Note: the PDK is modified. The flow below ran on IHP SG13G2 with a modified .lib file, in which the cells' delays, pin capacitances and power were randomly rescaled. The results are therefore not those of the original IHP SG13G2. The other PDK files (.lef, .gds, wire RC) are unchanged.

**src/rtl/bus_target_decoder.sv**
```systemverilog
// Purpose: target-side decoder behind the bus arbiter; selects one target, waits for its ack, commits writes / returns reads.
// Latency: tgt_sel one clock after the addressvalid rise, TargetReady two clocks after tgt_sel with ack tied high; strobes one clock after DataStrobe.
// Backpressure: TargetReady holds until DataStrobe; Error, DataStrobe before ack, or addressvalid falling aborts to DONE with no strobes.
module bus_target_decoder #(
  parameter int ADDR_WIDTH     = 16,
  parameter int DATA_WIDTH     = 16,
  parameter int TARGET_NUMBER  = 4,
  parameter int TARGET_SEL_LSB = 12
) (
  input  logic                              clock,
  input  logic                              reset,
  input  logic                              addressvalid,
  input  logic [ADDR_WIDTH-1:0]             bus_addr,
  input  logic                              bus_wr,
  input  logic [DATA_WIDTH-1:0]             bus_wdata,
  output logic                              TargetReady,
  input  logic                              DataStrobe,
  input  logic                              Error,
  output logic [TARGET_NUMBER-1:0]          tgt_sel,
  input  logic [TARGET_NUMBER-1:0]          tgt_ack,
  output logic [TARGET_SEL_LSB-1:0]         tgt_addr,
  output logic [DATA_WIDTH-1:0]             tgt_wdata,
  output logic [TARGET_NUMBER-1:0]          tgt_wr_strobe,
  input  logic [TARGET_NUMBER*DATA_WIDTH-1:0] tgt_rdata,
  output logic [DATA_WIDTH-1:0]             bus_rdata,
  output logic                              rdata_valid,
  output logic                              err_sticky,
  output logic [ADDR_WIDTH-1:0]             err_addr,
  input  logic                              err_clear
);

  localparam int IDX_WIDTH = ADDR_WIDTH - TARGET_SEL_LSB;

  typedef enum logic [2:0] {
    IDLE,
    SELECT,
    WAIT_ACK,
    READY,
    DONE
  } state_t;

  state_t                  state;
  logic                    avD;
  logic                    wrQ;
  logic [ADDR_WIDTH-1:0]   addrQ;

  logic [IDX_WIDTH-1:0]     idx;
  logic [TARGET_NUMBER-1:0] decSel;
  logic                     cycleStart;
  logic                     ackHit;
  logic                     abortReq;
  logic [DATA_WIDTH-1:0]    rdMux;

  assign idx        = bus_addr[ADDR_WIDTH-1:TARGET_SEL_LSB];
  assign cycleStart = addressvalid & ~avD;
  // tgt_sel is already the one-hot of the captured index (all-zero when unmapped),
  // so masking with it picks only the selected target's ack and never matches for unmapped.
  assign ackHit     = |(tgt_ack & tgt_sel);
  assign abortReq   = ~addressvalid | Error | DataStrobe;

  // One-hot decode of the index field; an out-of-range index yields all zeros (unmapped).
  always_comb begin
    decSel = '0;
    for (int i = 0; i < TARGET_NUMBER; i++) begin
      decSel[i] = (idx == IDX_WIDTH'(i));
    end
  end

  // Read-data mux driven by the held one-hot select.
  always_comb begin
    rdMux = '0;
    for (int i = 0; i < TARGET_NUMBER; i++) begin
      if (tgt_sel[i]) begin
        rdMux = rdMux | tgt_rdata[i*DATA_WIDTH +: DATA_WIDTH];
      end
    end
  end

  // Transfer FSM with registered outputs; strobes default to a single clock.
  always_ff @(posedge clock) begin
    if (reset) begin
      state         <= IDLE;
      avD           <= 1'b0;
      wrQ           <= 1'b0;
      addrQ         <= '0;
      TargetReady   <= 1'b0;
      tgt_sel       <= '0;
      tgt_addr      <= '0;
      tgt_wdata     <= '0;
      tgt_wr_strobe <= '0;
      bus_rdata     <= '0;
      rdata_valid   <= 1'b0;
    end else begin
      avD           <= addressvalid;
      tgt_wr_strobe <= '0;
      rdata_valid   <= 1'b0;
      case (state)
        IDLE: begin
          if (cycleStart) begin
            addrQ     <= bus_addr;
            wrQ       <= bus_wr;
            tgt_addr  <= bus_addr[TARGET_SEL_LSB-1:0];
            tgt_wdata <= bus_wdata;
            tgt_sel   <= decSel;
            // Unmapped skips the settle clock and parks until the arbiter times out.
            state     <= (|decSel) ? SELECT : WAIT_ACK;
          end
        end
        SELECT: begin
          if (abortReq) begin
            tgt_sel <= '0;
            state   <= DONE;
          end else begin
            state   <= WAIT_ACK;
          end
        end
        WAIT_ACK: begin
          // Abort has priority over a coincident ack.
          if (abortReq) begin
            tgt_sel <= '0;
            state   <= DONE;
          end else if (ackHit) begin
            TargetReady <= 1'b1;
            if (!wrQ) begin
              bus_rdata <= rdMux;
            end
            state <= READY;
          end
        end
        READY: begin
          if (!addressvalid || Error) begin
            TargetReady <= 1'b0;
            tgt_sel     <= '0;
            state       <= DONE;
          end else if (DataStrobe) begin
            // tgt_sel stays up for the strobe clock and drops in DONE.
            TargetReady <= 1'b0;
            if (wrQ) begin
              tgt_wr_strobe <= tgt_sel;
            end else begin
              rdata_valid <= 1'b1;
            end
            state <= DONE;
          end
        end
        DONE: begin
          TargetReady <= 1'b0;
          tgt_sel     <= '0;
          if (!addressvalid) begin
            state <= IDLE;
          end
        end
        default: state <= IDLE;
      endcase
    end
  end

  // Sticky time-out record; the first failing address is kept, and a set beats a coincident clear.
  always_ff @(posedge clock) begin
    if (reset) begin
      err_sticky <= 1'b0;
      err_addr   <= '0;
    end else if (Error) begin
      err_sticky <= 1'b1;
      if (!err_sticky) begin
        err_addr <= addrQ;
      end
    end else if (err_clear) begin
      err_sticky <= 1'b0;
      err_addr   <= '0;
    end
  end

endmodule

```
**config.mk**
```make
export PLATFORM = ihp-sg13g2
export DESIGN_NAME = bus_target_decoder
export DESIGN_NICKNAME = d
export VERILOG_FILES = /design/src/rtl/bus_target_decoder.sv
export SDC_FILE = /design/constraint.sdc
export NUM_CORES = 1
export LEC_CHECK = 0
export BUFFER_PORTS_ARGS = -buffer_cell sg13g2_buf_2
export CAP_MARGIN = 20
export CORE_MARGIN = 24
export CORE_UTILIZATION = 35
export CTS_CLUSTER_DIAMETER = 150
export DETAILED_ROUTE_END_ITERATION = 6
export LIB_FILES = /design/modified/sg13g2_stdcell_typ_1p20V_25C.lib
export SYNTH_ARGS = -nofsm -noshare
export SYNTH_HDL_FRONTEND = slang
export SYNTH_SLANG_ARGS = --single-unit
```
**constraint.sdc**
```tcl
create_clock -name clock -period 1.1 [get_ports clock]
set_input_delay 0.055 -clock clock [delete_from_list [all_inputs] [get_ports clock]]
set_output_delay 0.055 -clock clock [all_outputs]
set_load 0.005 [all_outputs]
```
**ihp-sg13g2_excerpts/config.mk**
```make
# Some lines of ihp-sg13g2/config.mk
# A value set with ?= is a default, which the design's own settings replace.
export DONT_USE_CELLS += \
sg13g2_lgcp_1 \
sg13g2_sighold \
sg13g2_slgcp_1 \
sg13g2_dfrbp_2
export IO_PLACER_V ?= Metal2
export IO_PLACER_H ?= Metal3
export MIN_ROUTING_LAYER    ?= Metal2
export MAX_ROUTING_LAYER    ?= Metal5
```
**ihp-sg13g2_excerpts/tech.lef**
```lef
# Some lines of ihp-sg13g2/lef/sg13g2_tech.lef
LAYER Metal2
  TYPE ROUTING ;
  DIRECTION VERTICAL ;
  PITCH 0.48 ;
  WIDTH 0.20 ;
END Metal2
LAYER Metal3
  TYPE ROUTING ;
  DIRECTION HORIZONTAL ;
  PITCH 0.42 ;
  WIDTH 0.20 ;
END Metal3
LAYER Metal4
  TYPE ROUTING ;
  DIRECTION VERTICAL ;
  PITCH 0.48 ;
  WIDTH 0.20 ;
END Metal4
LAYER Metal5
  TYPE ROUTING ;
  DIRECTION HORIZONTAL ;
  PITCH 0.42 ;
  WIDTH 0.20 ;
END Metal5
# Some lines of ihp-sg13g2/lef/sg13g2_stdcell.lef
SITE CoreSite
  CLASS CORE ;
  SIZE 0.48 BY 3.78 ;
END CoreSite
```
**ihp-sg13g2_excerpts/setRC.tcl**
```tcl
# Some lines of ihp-sg13g2/setRC.tcl
# Resistance in kohm and capacitance in pF, per um of wire. Final timing uses extracted values instead.
set_layer_rc -layer Metal2 -resistance 2.53519E-03 -capacitance 1.69121E-04
set_layer_rc -layer Metal3 -resistance 1.54329E-03 -capacitance 1.82832E-04
set_layer_rc -layer Metal4 -resistance 6.31424E-04 -capacitance 1.66454E-04
set_layer_rc -layer Metal5 -resistance 6.84051E-04 -capacitance 8.57431E-05
set_wire_rc -signal -resistance 2.07259E-03 -capacitance 1.73072E-04
set_wire_rc -clock -resistance 2.48603E-03 -capacitance 1.44812E-04
```
**ihp-sg13g2_excerpts/modified/cells.lib**
```liberty
/* Modified .lib (not the original IHP SG13G2 values) */
/* An excerpt, not the whole library; the values are the modified ones that the flow read. It holds,
   for a selection of cell families, the type with the most instances after synthesis of run 1. Some
   cells of the worst setup path after layout of run 1 are included. Some of that path's arcs have
   their delay table, with only the index points near the path's slews and loads. The other tables
   are samples, cut to their first index points. Other cells, attributes and tables are omitted. */
/* /design/modified/sg13g2_stdcell_typ_1p20V_25C.lib (modified) */
library (sg13g2_stdcell_typ_1p20V_25C) {
  delay_model : table_lookup;
  capacitive_load_unit (1,pf);
  leakage_power_unit : "1pW";
  time_unit : "1ns";
  voltage_unit : "1V";
  input_threshold_pct_fall : 50;
  input_threshold_pct_rise : 50;
  nom_voltage : 1.2;
  output_threshold_pct_fall : 50;
  output_threshold_pct_rise : 50;
  slew_lower_threshold_pct_fall : 20;
  slew_lower_threshold_pct_rise : 20;
  slew_upper_threshold_pct_fall : 80;
  slew_upper_threshold_pct_rise : 80;
  power_lut_template (POWER_7x7ds1) {
    variable_1 : input_transition_time;
    variable_2 : total_output_net_capacitance;
  }
  lu_table_template (TIMING_DELAY_7x7ds1) {
    variable_1 : input_net_transition;
    variable_2 : total_output_net_capacitance;
  }
  power_lut_template (passive_POWER_7x1ds1) {
    variable_1 : input_transition_time;
  }
  cell (sg13g2_a21oi_1) {
    area : 9.072;
    pin (Y) {
      direction : "output";
      function : "!((A1*A2)+B1)";
      timing () {
        related_pin : "A1";
        timing_sense : negative_unate;
        timing_type : combinational;
        cell_rise (TIMING_DELAY_7x7ds1) {
          index_1 ("0.0186, 0.0966");
          index_2 ("0.001, 0.0234, 0.039");
          values ( \
            "0.0567613, 0.216231, 0.325171", \
            "0.0879038, 0.255506, 0.364959" \
          );
        }
      }
    }
    pin (A1) {
      direction : "input";
      capacitance : 0.00304406;
      rise_capacitance : 0.00301578;
      fall_capacitance : 0.00307234;
    }
    pin (A2) {
      direction : "input";
      capacitance : 0.00307998;
      rise_capacitance : 0.00312678;
      fall_capacitance : 0.00303319;
    }
    pin (B1) {
      direction : "input";
      capacitance : 0.00290707;
      rise_capacitance : 0.00297829;
      fall_capacitance : 0.00283587;
    }
  }
  cell (sg13g2_a22oi_1) {
    area : 10.8486;
    cell_leakage_power : 109.703;
    pin (Y) {
      direction : "output";
      function : "!((A1*A2)+(B1*B2))";
      internal_power () {
        related_pin : "B2";
        rise_power (POWER_7x7ds1) {
          index_1 ("0.0186, 0.0966, 0.174");
          index_2 ("0.001, 0.0234, 0.039");
          values ( \
            "0.00219724, 0.00240472, 0.0023947", \
            "0.00197239, 0.00221272, 0.00226402", \
            "0.00201688, 0.00219624, 0.00218899" \
          );
        }
      }
    }
    pin (A1) {
      direction : "input";
      capacitance : 0.00313465;
      rise_capacitance : 0.00311138;
      fall_capacitance : 0.00315792;
    }
    pin (A2) {
      direction : "input";
      capacitance : 0.00312665;
      rise_capacitance : 0.00317853;
      fall_capacitance : 0.00307477;
    }
    pin (B1) {
      direction : "input";
      capacitance : 0.00306825;
      rise_capacitance : 0.0032068;
      fall_capacitance : 0.00292971;
    }
    pin (B2) {
      direction : "input";
      capacitance : 0.00304554;
      rise_capacitance : 0.00310958;
      fall_capacitance : 0.00298152;
    }
  }
  cell (sg13g2_and3_1) {
    area : 12.7008;
    cell_leakage_power : 129.063;
    pin (X) {
      direction : "output";
      function : "(A*B*C)";
      timing () {
        related_pin : "A";
        timing_sense : positive_unate;
        timing_type : combinational;
        cell_rise (TIMING_DELAY_7x7ds1) {
          index_1 ("0.0186, 0.0966, 0.174");
          index_2 ("0.001, 0.0234, 0.039");
          values ( \
            "0.0710213, 0.130751, 0.165482", \
            "0.096143, 0.156276, 0.191235", \
            "0.114431, 0.175777, 0.210752" \
          );
        }
      }
    }
    pin (A) {
      direction : "input";
      capacitance : 0.00218072;
      rise_capacitance : 0.0021746;
      fall_capacitance : 0.00218683;
    }
    pin (B) {
      direction : "input";
      capacitance : 0.00216239;
      rise_capacitance : 0.00219862;
      fall_capacitance : 0.00212617;
    }
    pin (C) {
      direction : "input";
      capacitance : 0.00216933;
      rise_capacitance : 0.00221588;
      fall_capacitance : 0.00212278;
    }
  }
  cell (sg13g2_buf_1) {
    area : 7.2576;
    cell_leakage_power : 93.7694;
    pin (X) {
      direction : "output";
      function : "A";
      timing () {
        related_pin : "A";
        timing_sense : positive_unate;
        timing_type : combinational;
        cell_rise (TIMING_DELAY_7x7ds1) {
          index_1 ("0.0186, 0.0966");
          index_2 ("0.001, 0.0234, 0.039");
          values ( \
            "0.0347906, 0.0807205, 0.111224", \
            "0.058082, 0.10446, 0.135012" \
          );
        }
      }
    }
    pin (A) {
      direction : "input";
      capacitance : 0.00185598;
      rise_capacitance : 0.00188004;
      fall_capacitance : 0.00183192;
    }
  }
  cell (sg13g2_dfrbpq_1) {
    area : 48.9888;
    cell_leakage_power : 551.357;
    pin (Q) {
      direction : "output";
      function : "IQ";
      timing () {
        related_pin : "CLK";
        timing_sense : non_unate;
        timing_type : rising_edge;
        cell_fall (TIMING_DELAY_7x7ds1) {
          index_1 ("0.0186, 0.0966, 0.174");
          index_2 ("0.0234, 0.039");
          values ( \
            "0.148474, 0.173049", \
            "0.175266, 0.199938", \
            "0.193196, 0.217841" \
          );
        }
      }
    }
    pin (CLK) {
      direction : "input";
      capacitance : 0.00268659;
      rise_capacitance : 0.00288027;
      fall_capacitance : 0.00246063;
      internal_power () {
        rise_power (passive_POWER_7x1ds1) {
          index_1 ("0.0186, 0.0966");
          values ( \
            "0.00817463, 0.00788877" \
          );
        }
      }
    }
    pin (D) {
      direction : "input";
      capacitance : 0.00137703;
      rise_capacitance : 0.00136724;
      fall_capacitance : 0.00138683;
    }
    pin (RESET_B) {
      direction : "input";
      capacitance : 0.00493406;
      rise_capacitance : 0.00494369;
      fall_capacitance : 0.00492603;
    }
    ff (IQ,IQN) {
      clear : "RESET_B'";
      clocked_on : "CLK";
      next_state : "D";
    }
  }
  cell (sg13g2_inv_1) {
    area : 5.4432;
    cell_leakage_power : 39.062;
    pin (Y) {
      direction : "output";
      function : "!(A)";
      timing () {
        related_pin : "A";
        timing_sense : negative_unate;
        timing_type : combinational;
        cell_rise (TIMING_DELAY_7x7ds1) {
          index_1 ("0.0186, 0.0966, 0.174");
          index_2 ("0.001, 0.0234, 0.039");
          values ( \
            "0.0162461, 0.0670686, 0.101228", \
            "0.0314684, 0.100629, 0.13615", \
            "0.0390728, 0.127214, 0.166877" \
          );
        }
      }
    }
    pin (A) {
      direction : "input";
      capacitance : 0.00289612;
      rise_capacitance : 0.00294839;
      fall_capacitance : 0.00284387;
    }
  }
  cell (sg13g2_nand2_1) {
    area : 7.2576;
    cell_leakage_power : 42.2477;
    pin (Y) {
      direction : "output";
      function : "!(A*B)";
      timing () {
        related_pin : "B";
        timing_sense : negative_unate;
        timing_type : combinational;
        cell_fall (TIMING_DELAY_7x7ds1) {
          index_1 ("0.0966, 0.174");
          index_2 ("0.001, 0.0234, 0.039");
          values ( \
            "0.0459647, 0.127096, 0.176737", \
            "0.0569578, 0.151196, 0.203282" \
          );
        }
      }
      internal_power () {
        related_pin : "B";
        rise_power (POWER_7x7ds1) {
          index_1 ("0.0186, 0.0966");
          index_2 ("0.001, 0.0234, 0.039");
          values ( \
            "0.00120843, 0.00129983, 0.00128454", \
            "0.00111393, 0.0012155, 0.00121872" \
          );
        }
      }
    }
    pin (A) {
      direction : "input";
      capacitance : 0.00268391;
      rise_capacitance : 0.00272271;
      fall_capacitance : 0.00264512;
    }
    pin (B) {
      direction : "input";
      capacitance : 0.00276965;
      rise_capacitance : 0.00287931;
      fall_capacitance : 0.00265999;
    }
  }
  cell (sg13g2_nor2_1) {
    area : 7.2576;
    cell_leakage_power : 45.6079;
    pin (Y) {
      direction : "output";
      function : "!(A+B)";
    }
    pin (A) {
      direction : "input";
      capacitance : 0.00337515;
      rise_capacitance : 0.00334352;
      fall_capacitance : 0.00340679;
    }
    pin (B) {
      direction : "input";
      capacitance : 0.00324016;
      rise_capacitance : 0.00332197;
      fall_capacitance : 0.00315833;
    }
  }
  cell (sg13g2_nor3_1) {
    area : 9.072;
    pin (Y) {
      direction : "output";
      function : "!(A+B+C)";
      timing () {
        related_pin : "C";
        timing_sense : negative_unate;
        timing_type : combinational;
        cell_rise (TIMING_DELAY_7x7ds1) {
          index_1 ("0.0186, 0.0966, 0.174");
          index_2 ("0.001, 0.0234, 0.039");
          values ( \
            "0.0406778, 0.189368, 0.290463", \
            "0.0591467, 0.211137, 0.312628", \
            "0.0713343, 0.233579, 0.334838" \
          );
        }
      }
    }
    pin (A) {
      direction : "input";
      capacitance : 0.00334219;
      rise_capacitance : 0.00329684;
      fall_capacitance : 0.00338752;
    }
    pin (B) {
      direction : "input";
      capacitance : 0.00335471;
      rise_capacitance : 0.00334404;
      fall_capacitance : 0.00336539;
    }
    pin (C) {
      direction : "input";
      capacitance : 0.00321762;
      rise_capacitance : 0.00330356;
      fall_capacitance : 0.00313169;
    }
  }
  cell (sg13g2_o21ai_1) {
    area : 9.072;
    cell_leakage_power : 107.644;
    pin (Y) {
      direction : "output";
      function : "!((A1+A2)*B1)";
      timing () {
        related_pin : "A1";
        timing_sense : negative_unate;
        timing_type : combinational;
        cell_rise (TIMING_DELAY_7x7ds1) {
          index_1 ("0.0186, 0.0966");
          index_2 ("0.001, 0.0234");
          values ( \
            "0.0875624, 0.292951", \
            "0.124906, 0.335402" \
          );
        }
      }
    }
    pin (A1) {
      direction : "input";
      capacitance : 0.00357384;
      rise_capacitance : 0.00367203;
      fall_capacitance : 0.00347566;
    }
    pin (A2) {
      direction : "input";
      capacitance : 0.00354104;
      rise_capacitance : 0.00373919;
      fall_capacitance : 0.00334288;
    }
    pin (B1) {
      direction : "input";
      capacitance : 0.00340221;
      rise_capacitance : 0.0034976;
      fall_capacitance : 0.00330682;
    }
  }
  cell (sg13g2_or3_1) {
    area : 12.7008;
    cell_leakage_power : 76.8115;
    pin (X) {
      direction : "output";
      function : "(A+B+C)";
      timing () {
        related_pin : "A";
        timing_sense : positive_unate;
        timing_type : combinational;
        cell_rise (TIMING_DELAY_7x7ds1) {
          index_1 ("0.0186, 0.0966");
          index_2 ("0.001, 0.0234, 0.039");
          values ( \
            "0.0509996, 0.104436, 0.138967", \
            "0.0832992, 0.137047, 0.171546" \
          );
        }
      }
    }
    pin (A) {
      direction : "input";
      capacitance : 0.00217915;
      rise_capacitance : 0.00218804;
      fall_capacitance : 0.00217027;
    }
    pin (B) {
      direction : "input";
      capacitance : 0.00212321;
      rise_capacitance : 0.00215408;
      fall_capacitance : 0.00209234;
    }
    pin (C) {
      direction : "input";
      capacitance : 0.00201859;
      rise_capacitance : 0.00209949;
      fall_capacitance : 0.0019377;
    }
  }
  cell (sg13g2_tiehi) {
    area : 7.2576;
    cell_leakage_power : 43.5496;
    pin (L_HI) {
      direction : "output";
      function : "1";
    }
  }
}
```
Results with the modified .lib:
---- Yosys cells after proc, flatten, opt, wreduce, memory -nomap -nowiden ----
Cells that the tools add are included.
cells by class
  eq/ne operators ......................... 16
  mux-type cells .......................... 28
  bitwise operators ....................... 13
  reductions and logical operators ........ 18
operators by type and width
  cell                  number
  $mux W16              7
  $or A16 B16 Y16       3
  $mux W3               7
  $pmux W4 S4           1
  $reduce_and A4 Y1     4
  $pmux W3 S5           1
  $mux W4               3
  $ne A2 B2 Y1 const B  6
  $reduce_or A4 Y1      3
  $eq A4 B2 Y1 const B  2
  $mux W1               7
  $eq A3 B2 Y1 const B  2
  $ne A3 B3 Y1 const B  2
  $not A1 Y1            6
  $reduce_or A5 Y1      1
  $and A4 B4 Y4         1
  $eq A4 B1 Y1 const B  1
  $logic_not A4 Y1      1
  $reduce_and A2 Y1     2
  $reduce_bool A4 Y1    1
  $eq A3 B1 Y1 const B  1
  $eq A3 B3 Y1 const B  1
  $logic_not A3 Y1      1
  $pmux W1 S3           1
  9 further kinds       10
storage, ports and cells
  register bits after elaboration ......... 92
  bits of input ports ..................... 107
  output and inout port bits .............. 71
  logic and storage cells ................. 88

---- Depth between registers and ports, before layout ----
Gate-level depths: netlist of run 1.
  word-level depth ........................ 7
  depth in mapped cells ................... 8
  depth with buffers taken out ............ 5

---- Least setup slack after synthesis of run 1 ----
OpenSTA, ideal clock, no wires.
  kind .................................... register to register
  from .................................... register state[1]
  to ...................................... register tgt_sel[3]
  setup time .............................. 0.091 ns
  arrival ................................. 0.833 ns
  required time ........................... 1.009 ns
  setup slack ............................. 0.176 ns
  cell stages (with the launch flop) ...... 6
  path buffers ............................ 1
  period minus slack after synthesis ...... 0.924 ns
  path through ............................ dfrbpq_1 or2_1 buf_4 a221oi_1 nand4_1 a21oi_1
between the ends
  word-level cells in the longest chain between the ends .. 4
  elaborated cells on any way between the ends .. 12
  classes of those cells .................. 7 x eq/ne; 1 x mux; 4 x reduce/logical
ends and longest elaborated chain
  item                                                                 line  text
  start, declared                                                      42    state_t state;
  start signal, assigned                                               106   state <= (|decSel) ? SELECT : WAIT_ACK;
  $eq A3 B2 Y1 / $eq A3 B1 Y1 (equally long branches)                  97    case (state)
  $reduce_or A2 Y1 (no line)                                           n/a
  $ne A2 B1 Y1 (no line) / $reduce_bool A4 Y1 (equally long branches)  n/a
  $reduce_and A4 Y1 (no line)                                          n/a
  end signal, assigned                                                 104   tgt_sel <= decSel;
  end, declared                                                        19    output logic [TARGET_NUMBER-1:0] tgt_sel,
Several ways; a longest one is shown, not always the timed one.
A chain may end at the register's enable or synchronous reset.

---- Worst setup path after layout of run 1 ----
  from .................................... register state[2]
  to ...................................... register addrQ[14]
between the ends
  word-level cells in the longest chain between the ends .. 2
ends and longest elaborated chain
  item                         line  text
  $logic_not A3 Y1             97
  $reduce_and A2 Y1 (no line)  n/a
  end signal, assigned         100   addrQ <= bus_addr;
  end, declared                45    logic [ADDR_WIDTH-1:0] addrQ;
No other way between the ends.

---- The excerpt's cells in the synthesized netlist of run 1 ----
cells by type
  cell type         number  area (sq um)
  dfrbpq_1          80      3,919.1
  nand2_1           69      500.8
  a22oi_1           50      542.4
  a21oi_1           43      390.1
  nor2_1            43      312.1
  buf_1             41      297.6
  nor3_1            19      172.4
  and3_1            17      215.9
  inv_1             5       27.2
  o21ai_1           3       27.2
  or3_1             1       12.7
  tiehi             1       7.3
  other types (13)  32      344.7
  total             404     6,769.5

---- Slew, load and delay along the final worst setup path of run 1 ----
Loads are pin plus wire capacitance. Wire resistance can move a delay away from a plain table lookup.
start of the path
  kind .................................... register to register
  launch clock arrival .................... 0.1748 ns
arc by arc
  cell type  arc       edges         wire delay to the input (ns)  input slew (ns)  fanout  load capacitance (pF)  arc delay (ns)
  dfrbpq_1   CLK to Q  rise to fall  0.0000                        0.0168           8       0.0388                 0.1719
  nor3_1     C to Y    fall to rise  0.0003                        0.0881           5       0.0177                 0.1701
  nor2b_1    B_N to Y  rise to rise  0.0002                        0.1867           2       0.0049                 0.1130
  buf_1      A to X    rise to rise  0.0000                        0.0536           7       0.0286                 0.1012
  buf_1      A to X    rise to rise  0.0006                        0.0856           8       0.0378                 0.1291
  nand2_1    B to Y    rise to fall  0.0001                        0.1116           1       0.0036                 0.0579
  a21oi_1    A1 to Y   fall to rise  0.0000                        0.0326           1       0.0037                 0.0819
end of the path
  arrival ................................. 1.0012 ns
  required time ........................... 1.1797 ns
  setup slack ............................. 0.1786 ns

Results with the modified .lib:
==> results of run 1 <==
cells in the final DEF (no fill, tap or decap), drive strengths merged, types with 5 or more instances in the layout:
cell type and count:
buf 237, dfrbpq 80, tiehi 80, nand2 69, a22oi 50, nor2 43, a21oi 43, nor3 19
and3 17, nand2b 8, and2 6, inv 6, nand3 5
power by group:
group | total (µW) | internal (µW) | switching, µW
Sequential | 3140 | 3080 | 67.8
Combinational | 595 | 218 | 377
Clock | 2300 | 1440 | 860
Total | 6040 | 4740 | 1300
per-layer routing:
layer / vias up / global-route usage
Metal5: - / 0
Metal2: 1561 / 0.1602
Metal4: 0 / 0
Metal1: 1931 / -
Metal3: 36 / 0.1197
cell usage after synthesis:
| cell | instances |
|---|---|
| a21oi_1 | 43 |
| a221oi_1 | 2 |
| a22oi_1 | 50 |
| and2_1 | 6 |
| and3_1 | 17 |
| and4_1 | 2 |
| buf_1 | 41 |
| buf_4 | 1 |
| buf_8 | 1 |
| dfrbpq_1 | 80 |
| inv_1 | 5 |
| inv_4 | 1 |
| nand2_1 | 69 |
| nand2b_1 | 7 |
| nand2b_2 | 1 |
| nand3_1 | 5 |
| nand4_1 | 2 |
| nor2_1 | 43 |
| nor2b_1 | 2 |
| nor3_1 | 19 |
| nor4_1 | 1 |
| o21ai_1 | 3 |
| or2_1 | 1 |
| or3_1 | 1 |
| tiehi | 1 |
final timing paths:
kind                                             from                   endpoint  slack [ns]  depth (start not counted)
worst max-delay path            state[2]$_SDFFE_PP0P_     addrQ[14]$_SDFFE_PP0P_        0.18                          6
worst min-delay path                     bus_wdata[2]  tgt_wdata[2]$_SDFFE_PP0P_        0.02                          3
worst max register to register  state[2]$_SDFFE_PP0P_     addrQ[14]$_SDFFE_PP0P_        0.18                          6
worst min register to register       wrQ$_SDFFE_PP0P_     rdata_valid$_SDFF_PP0_        0.18                          1
what timing repair did:
action,in CTS,in global routing
endpoints found under the setup margin,0,0
hold buffers,1,1
endpoints found under the hold margin,1,1
registers in the layout (all words and copies together), names as in the netlist:
| name | count |
|---|---|
| TargetReady | 1 |
| tgt_sel | 4 |
| bus_rdata | 16 |
| err_addr | 16 |
| state | 3 |
| tgt_wdata | 16 |
| rdata_valid | 1 |
| tgt_addr | 11 |
| addrQ | 5 |
| tgt_wr_strobe | 4 |
| avD | 1 |
| err_sticky | 1 |
| wrQ | 1 |
stage by stage:
| step | std cells | utilization | power (µW) |
|---|---|---|---|
| global route | 679 | 0.5145 | 6314 |
| detailed placement | 660 | 0.4731 | 3753 |
| CTS | 678 | 0.5136 | 6105 |
| floorplan | 483 | - | 3468 |
| global placement | 660 | 0.4731 | 3731 |
| finish | 679 | 0.5145 | 6044 |
critical path: cells and delay by family (launching register included):
| kind | cells | cell delay (ns) |
|---|---|---|
| flops | 1 | 0.17 |
| simple gates | 3 | 0.34 |
| buf+inv | 2 | 0.23 |
| compound gates | 1 | 0.08 |
cells by family after synthesis:
family          after synthesis  synth area share
flops                        80            0.5789
buf+inv                      49           0.05521
simple gates                176            0.2187
compound gates               98            0.1461
other cells                   1          0.001072
final cells by class:
type / instances / area [µm²]
multi-input combinational: 274 / 2471
tie: 80 / 580.6
sequential: 80 / 3919
inverter: 6 / 38.10
fill: 1101 / 9165
timing repair buffer: 222 / 1954
clock buffer: 17 / 749.3
==> results_dict.tcl, run 1 <==
set metrics [dict create \
    grt_max_degree 17 \
    relSlewSlack 0.8930 \
    path_max_fanout 8 \
    numPortBuffers 177 \
    pin_count 178 \
    stdcell_area_mm2 0.009712 \
    avgRoutedWirePerCell_um 26.92 \
    cp.arrival_ns 1.00 \
    min_period_over_period 0.8377 \
    hold_viol_final 0 \
    drive_gt1_frac 0.2916 \
    path_class "register to register" \
    grt_usage 0.06895 \
    cpMostUsedCell "buf_1" \
    numCtsBuffers 17 \
    grt_pass1_wl_mm 26.43 \
    die_x_um 187.1 \
    critPathCaptureType "register" \
    setup_ws_ns 0.1786 \
    grt_pass1_vias 3735 \
    drc_errors 0 \
    worst_pin_slew_ns 0.2683 \
    finalSetupViolations 0 \
    dpl_worst_slack_ns 0.1840 \
    drv_cap 0 \
    synth_cell_type_count 25 \
    drv_fanout 1 \
    grt_overflow 0 \
    root_buffer "buf_8" \
    synthTopCellsByArea "dfrbpq_1, a22oi_1, nand2_1" \
    ant_nets 0 \
    cts-resized-gates 0 \
    hp-class "input port to register" \
    final.setup.tns_ns 0 \
    fmax_mhz 1085 \
    rsz0062_at_grt "no" \
    worstPathCellList "nor3_1, nor2b_1, buf_1, buf_1, nand2_1, a21oi_1" \
    skew_ns 0.005195 \
    drtIter0Drc 160 \
    wl_metal2_mm 9.008 \
    dp_hpwl_mm 15.30 \
    synth_top_area_frac 0.5789 \
    avgViaCountPerCell 5.196 \
    start_util 0.3587 \
    diodes 0 \
    synth_warnings 1 \
    antenna_found_initial 0 \
    worst_hold_slack_ns 0.01789 \
    clock_latency_ns 0.18 \
    syn_inst 404 \
    period_needed_ns 0.9214 \
    nNetsFinal 788 \
    failed_checks "max-fanout violations" \
    dieArea_mm2 0.03500 \
    crit_slowest_cell "dfrbpq_1" \
    via_count 3528 \
    ir_drop_uv 5625 \
    clk_pin_slew_worst_paths_ns 0.02 \
    cts_tree "done" \
    chipHeight_um 187.1 \
    area_growth_pct 43.44 \
    powerDensity_mw_per_mm2 622.3 \
    rows 36 \
    drv_slew 0 \
    post_dp_cell_area_mm2 0.008930 \
    yosysTopAreaCell "dfrbpq_1" \
    ys_seq_area_frac 0.5789 \
    syn-cell-area_mm2 0.006771 \
    ys_ff_latch 80 \
    p_leak_uw 0.4867 \
    drt-pass1-iter-count 4 \
    wl_mm 18.28 \
    wl_metal4_um 150 \
    cts_buffer_depth 2 \
    htreeDepth 4 \
    slowest_delay_ns 0.17 \
    worst_ep_required_time_ns 1.18 \
    tap_cells 0 \
    startpoint_type "register" \
    dr.max_layer_used "Metal4" \
    syn_area_per_cell_um2 16.76 \
    cts_setup_buffers 0 \
    dr_wl_metal3_mm 9.120 \
    coreArea_mm2 0.01888 \
    gp_congestion 0.6040 \
    cts_sinks 80 \
    status "complete, but fails checks" \
]
Note: power is estimated with default switching activity, not from simulation.
==> run 2: changes to the inputs <==
==> constraint.sdc (replaced) <==
create_clock -name clock -period 0.95 [get_ports clock]
set_input_delay 0.0475 -clock clock [delete_from_list [all_inputs] [get_ports clock]]
set_output_delay 0.0475 -clock clock [all_outputs]
set_load 0.005 [all_outputs]
Results with the modified .lib:
==> results_dict.tcl, run 2 (synthesis results as in run 1) <==
set metrics [dict create \
    status "complete, but fails checks" \
    failed_checks "max-fanout violations" \
    top_usage_layer "Metal2" \
    diodes 0 \
    htreeDepth 4 \
    hp-class "input port to register" \
    pin_count 178 \
    coreArea_mm2 0.01888 \
    chipHeight_um 187.1 \
    grt_overflow 0 \
    reg2reg_slack_ns 0.07 \
    fillers 1103 \
    die_x_um 187.1 \
    nNetsFinal 796 \
    drive_gt1_frac 0.2984 \
    finalSetupViolations 0 \
    final_core_util 0.5193 \
    p_sw_uw 1477 \
    avgRoutedWirePerCell_um 26.64 \
    power_frac_comb 0.103 \
    cts_buffer_depth 2 \
    path_class "register to register" \
    cp-endpoint "state[0]$_SDFFE_PP0P_" \
    ant_nets 0 \
    via_count 3593 \
    grt_usage 0.06952 \
    grt_pass1_vias 3818 \
    hold_viol_final 0 \
    reg2reg_depth 5 \
    crit_slowest_cell "a221oi_1" \
    ir_drop_uv 15400 \
    drc_errors 0 \
    switching_share 0.2117 \
    period_needed_ns 0.8824 \
    numPortBuffers 177 \
    use_metal3 0.1198 \
    layout_common_cells "buf_2, dfrbpq_1, tiehi" \
    worst_ep_required_time_ns 1.02 \
    dp_hpwl_mm 15.59 \
    grt_max_degree 17 \
    slowest_delay_ns 0.17 \
    drv_slew 0 \
    finalPower_uw 6976 \
    cp.arrival_ns 0.95 \
    use_metal2 0.1627 \
    rsz0062_at_grt "no" \
    min_from "bus_wdata[13]" \
    p_seq_frac 0.521 \
    worstPathCellList "or2_1, a21oi_1, o21ai_1, and2_1, a221oi_1" \
    crit_cells 5 \
    relSlewSlack 0.9429 \
    clock_power_share 0.376 \
    drt-pass1-iter-count 4 \
    cts_setup_buffers 0 \
    dieArea_mm2 0.03500 \
    startpoint "state[1]$_SDFFE_PP0P_" \
    clk_pin_slew_worst_paths_ns 0.02 \
    path_delay_family "compound AO/OA/AOI/OAI gates" \
    grt_pass1_wl_mm 26.65 \
    drtIter0Drc 165 \
    p_leak_uw 0.4843 \
    startpoint_type "register" \
    r2r-end "state[0]$_SDFFE_PP0P_" \
    avgViaCountPerCell 5.230 \
    wl_mm 18.30 \
    root_buffer "buf_8" \
    metal4_usage 0 \
    layout_commonest_cell "buf_2" \
    skew_ns 0.003481 \
    numCtsBuffers 17 \
    gp_congestion 0.6011 \
    cts_tree "done" \
    fmax_mhz 1133 \
    min_period_over_period 0.9289 \
    antenna_found_initial 0 \
    reg_top3 "bus_rdata x16, err_addr x16, tgt_wdata x16" \
    cts_sinks 80 \
    worst-path-buf-inv 0 \
    path_max_fanout 7 \
    area_growth_pct 44.77 \
    internal-power_uw 5498 \
    worst_pin_slew_ns 0.1431 \
    rows 36 \
    clock_latency_ns 0.18 \
    powerDensity_mw_per_mm2 711.6 \
    critPathCaptureType "register" \
    drv_fanout 1 \
    drv_cap 0 \
    start_util 0.3587 \
    timing.rr.start "state[1]$_SDFFE_PP0P_" \
    tap_cells 0 \
]
[run 2: final cells by class]
class / instances / area [µm²] / share of cell area
clock buffer: 17 / 749.3 / 0.07644
inverter: 6 / 38.10 / 0.003887
multi-input combinational: 274 / 2488 / 0.2537
sequential: 80 / 3919 / 0.3998
tie: 80 / 580.6 / 0.05923
timing repair buffer: 230 / 2029 / 0.2069
[run 2: power by group through the flow]
stage                     Sequential, µW  Combinational [µW]  Clock (µW)
final                               3640                 716        2620
after global placement              3650                 676           0
after detailed placement            3650                 699           0
after CTS                           3640                 708        2690
after floorplan                     3630                 383           0
after global routing                3650                 814        2810
[run 2: timing repair]
action,4_1_cts,5_1_grt
hold endpoints to repair,1,2
endpoints found under the setup margin,12,10
gates cloned,0,0
gates resized for setup,1,3
hold buffers,1,2
[run 2: metal layers]
layer | wire (µm) | vias to the layer above
Metal5 | 0 | -
Metal4 | 181 | 0
Metal3 | 9119 | 46
Metal2 | 9001 | 1604
Metal1 | - | 1943
[run 2: worst min-delay path: cells and delay by family]
family	cells	cell delay, ns
compound gates	1	0.05
buf+inv	1	0.04
simple gates	1	0.02
[run 2: stage by stage]
step	std cells	TNS [ns]	hold slack [ns]	setup WS [ns]	area (µm²)
final	687	0	0.01252	0.06756	9803
after global routing	687	0	0.001196	0.01882	9803
after CTS	685	0	0.004017	0.04454	9756
after detailed placement	667	-0.07897	0.1683	-0.01736	8987
after global placement	667	0	0.1687	0.04439	8987
after floorplan	483	0	0.1178	0.02618	7345
[run 2: worst min-delay path by stage]
stage,to,slack [ns],cells past startpoint
global route,tgt_wdata[7]$_SDFFE_PP0P_,0.001,3
finish,tgt_wdata[13]$_SDFFE_PP0P_,0.01,3
floorplan,avD$_SDFF_PP0_,0.12,2
detailed placement,bus_rdata[1]$_SDFFE_PP0P_,0.17,2
global placement,bus_rdata[1]$_SDFFE_PP0P_,0.17,2
CTS,tgt_wdata[1]$_SDFFE_PP0P_,0.004,3
==> run 3: changes to the inputs <==
--- a/config.mk
+++ b/config.mk
@@ -5,6 +5,7 @@
 export SDC_FILE = /design/constraint.sdc
 export NUM_CORES = 1
 export LEC_CHECK = 0
+export ABC_AREA = 1
 export BUFFER_PORTS_ARGS = -buffer_cell sg13g2_buf_2
 export CAP_MARGIN = 20
 export CORE_MARGIN = 24
Results with the modified .lib:
==> results_dict.tcl, run 3 <==
set metrics [dict create \
    status "complete, but fails checks" \
    failed_checks "max-fanout violations" \
    cp.arrival_ns 0.94 \
    p_leak_uw 0.5348 \
    synthTopCellsByArea "dfrbpq_1, nand2_1, nor2_1" \
    hold_viol_final 0 \
    finalPower_uw 9474 \
    synth_warnings 1 \
    root_buffer "buf_8" \
    startpoint_type "input port" \
    fillers 1215 \
    pin_count 178 \
    syn-cell-area_mm2 0.007493 \
    layout_commonest_cell "buf_2" \
    p_sw_uw 2859 \
    period_needed_ns 0.8412 \
    avgViaCountPerCell 4.979 \
    drive_gt1_frac 0.2819 \
    switching_share 0.3018 \
    yosysTopAreaCell "dfrbpq_1" \
    avgRoutedWirePerCell_um 24.56 \
    synthTopCellsByCount "nand2_1, nor2_1, dfrbpq_1" \
    powerDensity_mw_per_mm2 872.3 \
    numPortBuffers 177 \
    drv_cap 0 \
    grt_max_degree 17 \
    rows 38 \
    cts-resized-gates 0 \
    syn_area_per_cell_um2 14.64 \
    tap_cells 0 \
    path_max_fanout 8 \
    chipHeight_um 194.3 \
    gp_congestion 0.5967 \
    grt_usage 0.07019 \
    p_seq_frac 0.458 \
    drt-pass1-iter-count 4 \
    skew_ns 0.002999 \
    drtIter0Drc 135 \
    path_delay_family "buffers and inverters" \
    power_frac_comb 0.267 \
    worst_hold_slack_ns 0.007882 \
    crit_slowest_cell "dlygate4sd3_1" \
    grt_pass1_wl_mm 29.07 \
    cpMostUsedCell "nor2_2" \
    area_growth_pct 44.94 \
    worst_ep_required_time_ns 1.05 \
    ir_drop_uv 19840 \
    worst-path-buf-inv 5 \
    use_metal2 0.1648 \
    reg_top3 "bus_rdata x16, err_addr x16, tgt_wdata x16" \
    ctsHoldBuffers 27 \
    synth.most_common_cell "nand2_1" \
    finalSetupViolations 0 \
    via_count 4063 \
    use_metal3 0.1203 \
    clock_power_share 0.275 \
    dp_hpwl_mm 16.71 \
    die_x_um 194.3 \
    clk_pin_slew_worst_paths_ns 0.02 \
    diodes 0 \
    final.setup.tns_ns 0 \
    start_util 0.3575 \
    top_usage_layer "Metal2" \
    slowest_delay_ns 0.25 \
    ant_nets 0 \
    numCtsBuffers 17 \
    critPathCaptureType "register" \
    syn_inst 512 \
    ys_seq_area_frac 0.5230 \
    clock_latency_ns 0.18 \
    synth_top_area_frac 0.5230 \
    nNetsFinal 925 \
    worst_pin_slew_ns 0.1451 \
    relSlewSlack 0.9421 \
    grt_pass1_vias 4248 \
    htreeDepth 4 \
    hp-class "input port to register" \
    dieArea_mm2 0.03776 \
    antenna_found_initial 0 \
    rsz0062_at_grt "no" \
    path_class "input port to register" \
    dp_cells 772 \
    cts_sinks 80 \
    metal4_usage 0.0003600 \
    cts_setup_buffers 0 \
    layout_common_cells "buf_2, nand2_1, nor2_1" \
    drc_errors 0 \
    cts_tree "done" \
    drv_slew 0 \
    wl_mm 20.04 \
    coreArea_mm2 0.02096 \
    min_period_over_period 0.8855 \
    synth-main-ff-cell "dfrbpq_1" \
    fin_cells 816 \
    grt_overflow 0 \
    drv_fanout 1 \
    fmax_mhz 1189 \
    ys_ff_latch 80 \
    cts_buffer_depth 2 \
    synth_cell_type_count 23 \
    internal-power_uw 6614 \
    worstPathCellList "dlygate4sd3_1, buf_2, inv_2, nor2_2, nand2_2, nor2_2, buf_1, buf_1, nand3b_1, nand2_1, nor2_2" \
]
run 3: changes by cell type after synthesis, sizes merged, moves of 14 or more:
cell	delta
a21oi	-24
nand4	+14
nand3b	+18
nor3	+16
nand2	+68
nor2	+78
and3	-17
a22oi	-50
run 3: tightest hold or removal path, delay by kind of cell:
kind                   cells  cell delay, ns
and+or+nand+nor            2            0.08
buffers and inverters      1            0.04
run 3: worst paths after layout:
kind	startpoint	to	slack (ns)	depth (start not counted)
worst min-delay path	bus_addr[5]	tgt_addr[5]$_SDFFE_PP0P_	0.008	3
worst min register to register	TargetReady$_SDFFE_PP0P_	TargetReady$_SDFFE_PP0P_	0.21	2
worst max register to register	state[0]$_SDFFE_PP0P_	tgt_addr[2]$_SDFFE_PP0P_	0.12	7
worst max-delay path	addressvalid	bus_rdata[7]$_SDFFE_PP0P_	0.11	11
run 3: cell families after synthesis:
group	after synthesis	share of synthesized area
buf+inv	55	0.05545
compound gates	20	0.02494
flops	80	0.5230
simple gates	356	0.3956
other cells	1	0.0009685
run 3: layout make-up:
class	count	area, µm²	area share
clock buffers	17	749.3	0.06899
inverters	16	96.16	0.008854
multi-input cells	376	3152	0.2902
flip-flops and latches	80	3919	0.3608
tie cells	80	580.6	0.05346
repair buffers	247	2364	0.2177
run 3: metrics by stage:
stage / worst slack (ns) / instance area, µm² / util
final: 0.1088 / 10860 / 0.5182
after global routing: 0.02471 / 10860 / 0.5182
after CTS: 0.1016 / 10860 / 0.5182
after detailed placement: 0.1116 / 9671 / 0.4614
after global placement: 0.1520 / 9671 / 0.4614
after floorplan: 0.2585 / 8067 / -
run 3: routing by layer:
layer | vias to the layer above | routed length, µm
Metal1 | 2226 | -
Metal3 | 55 | 9833
Metal4 | 0 | 247
Metal2 | 1782 | 9959
Metal5 | - | 0
run 3: power groups by stage:
stage / registers [µW] / logic (µW) / clock network [µW]
after floorplan: 4230 / 1620 / 0
after global placement: 4330 / 2430 / 0
after detailed placement: 4360 / 2480 / 0
after CTS: 4340 / 2540 / 2690
after global routing: 4400 / 2890 / 2800
final: 4340 / 2530 / 2610
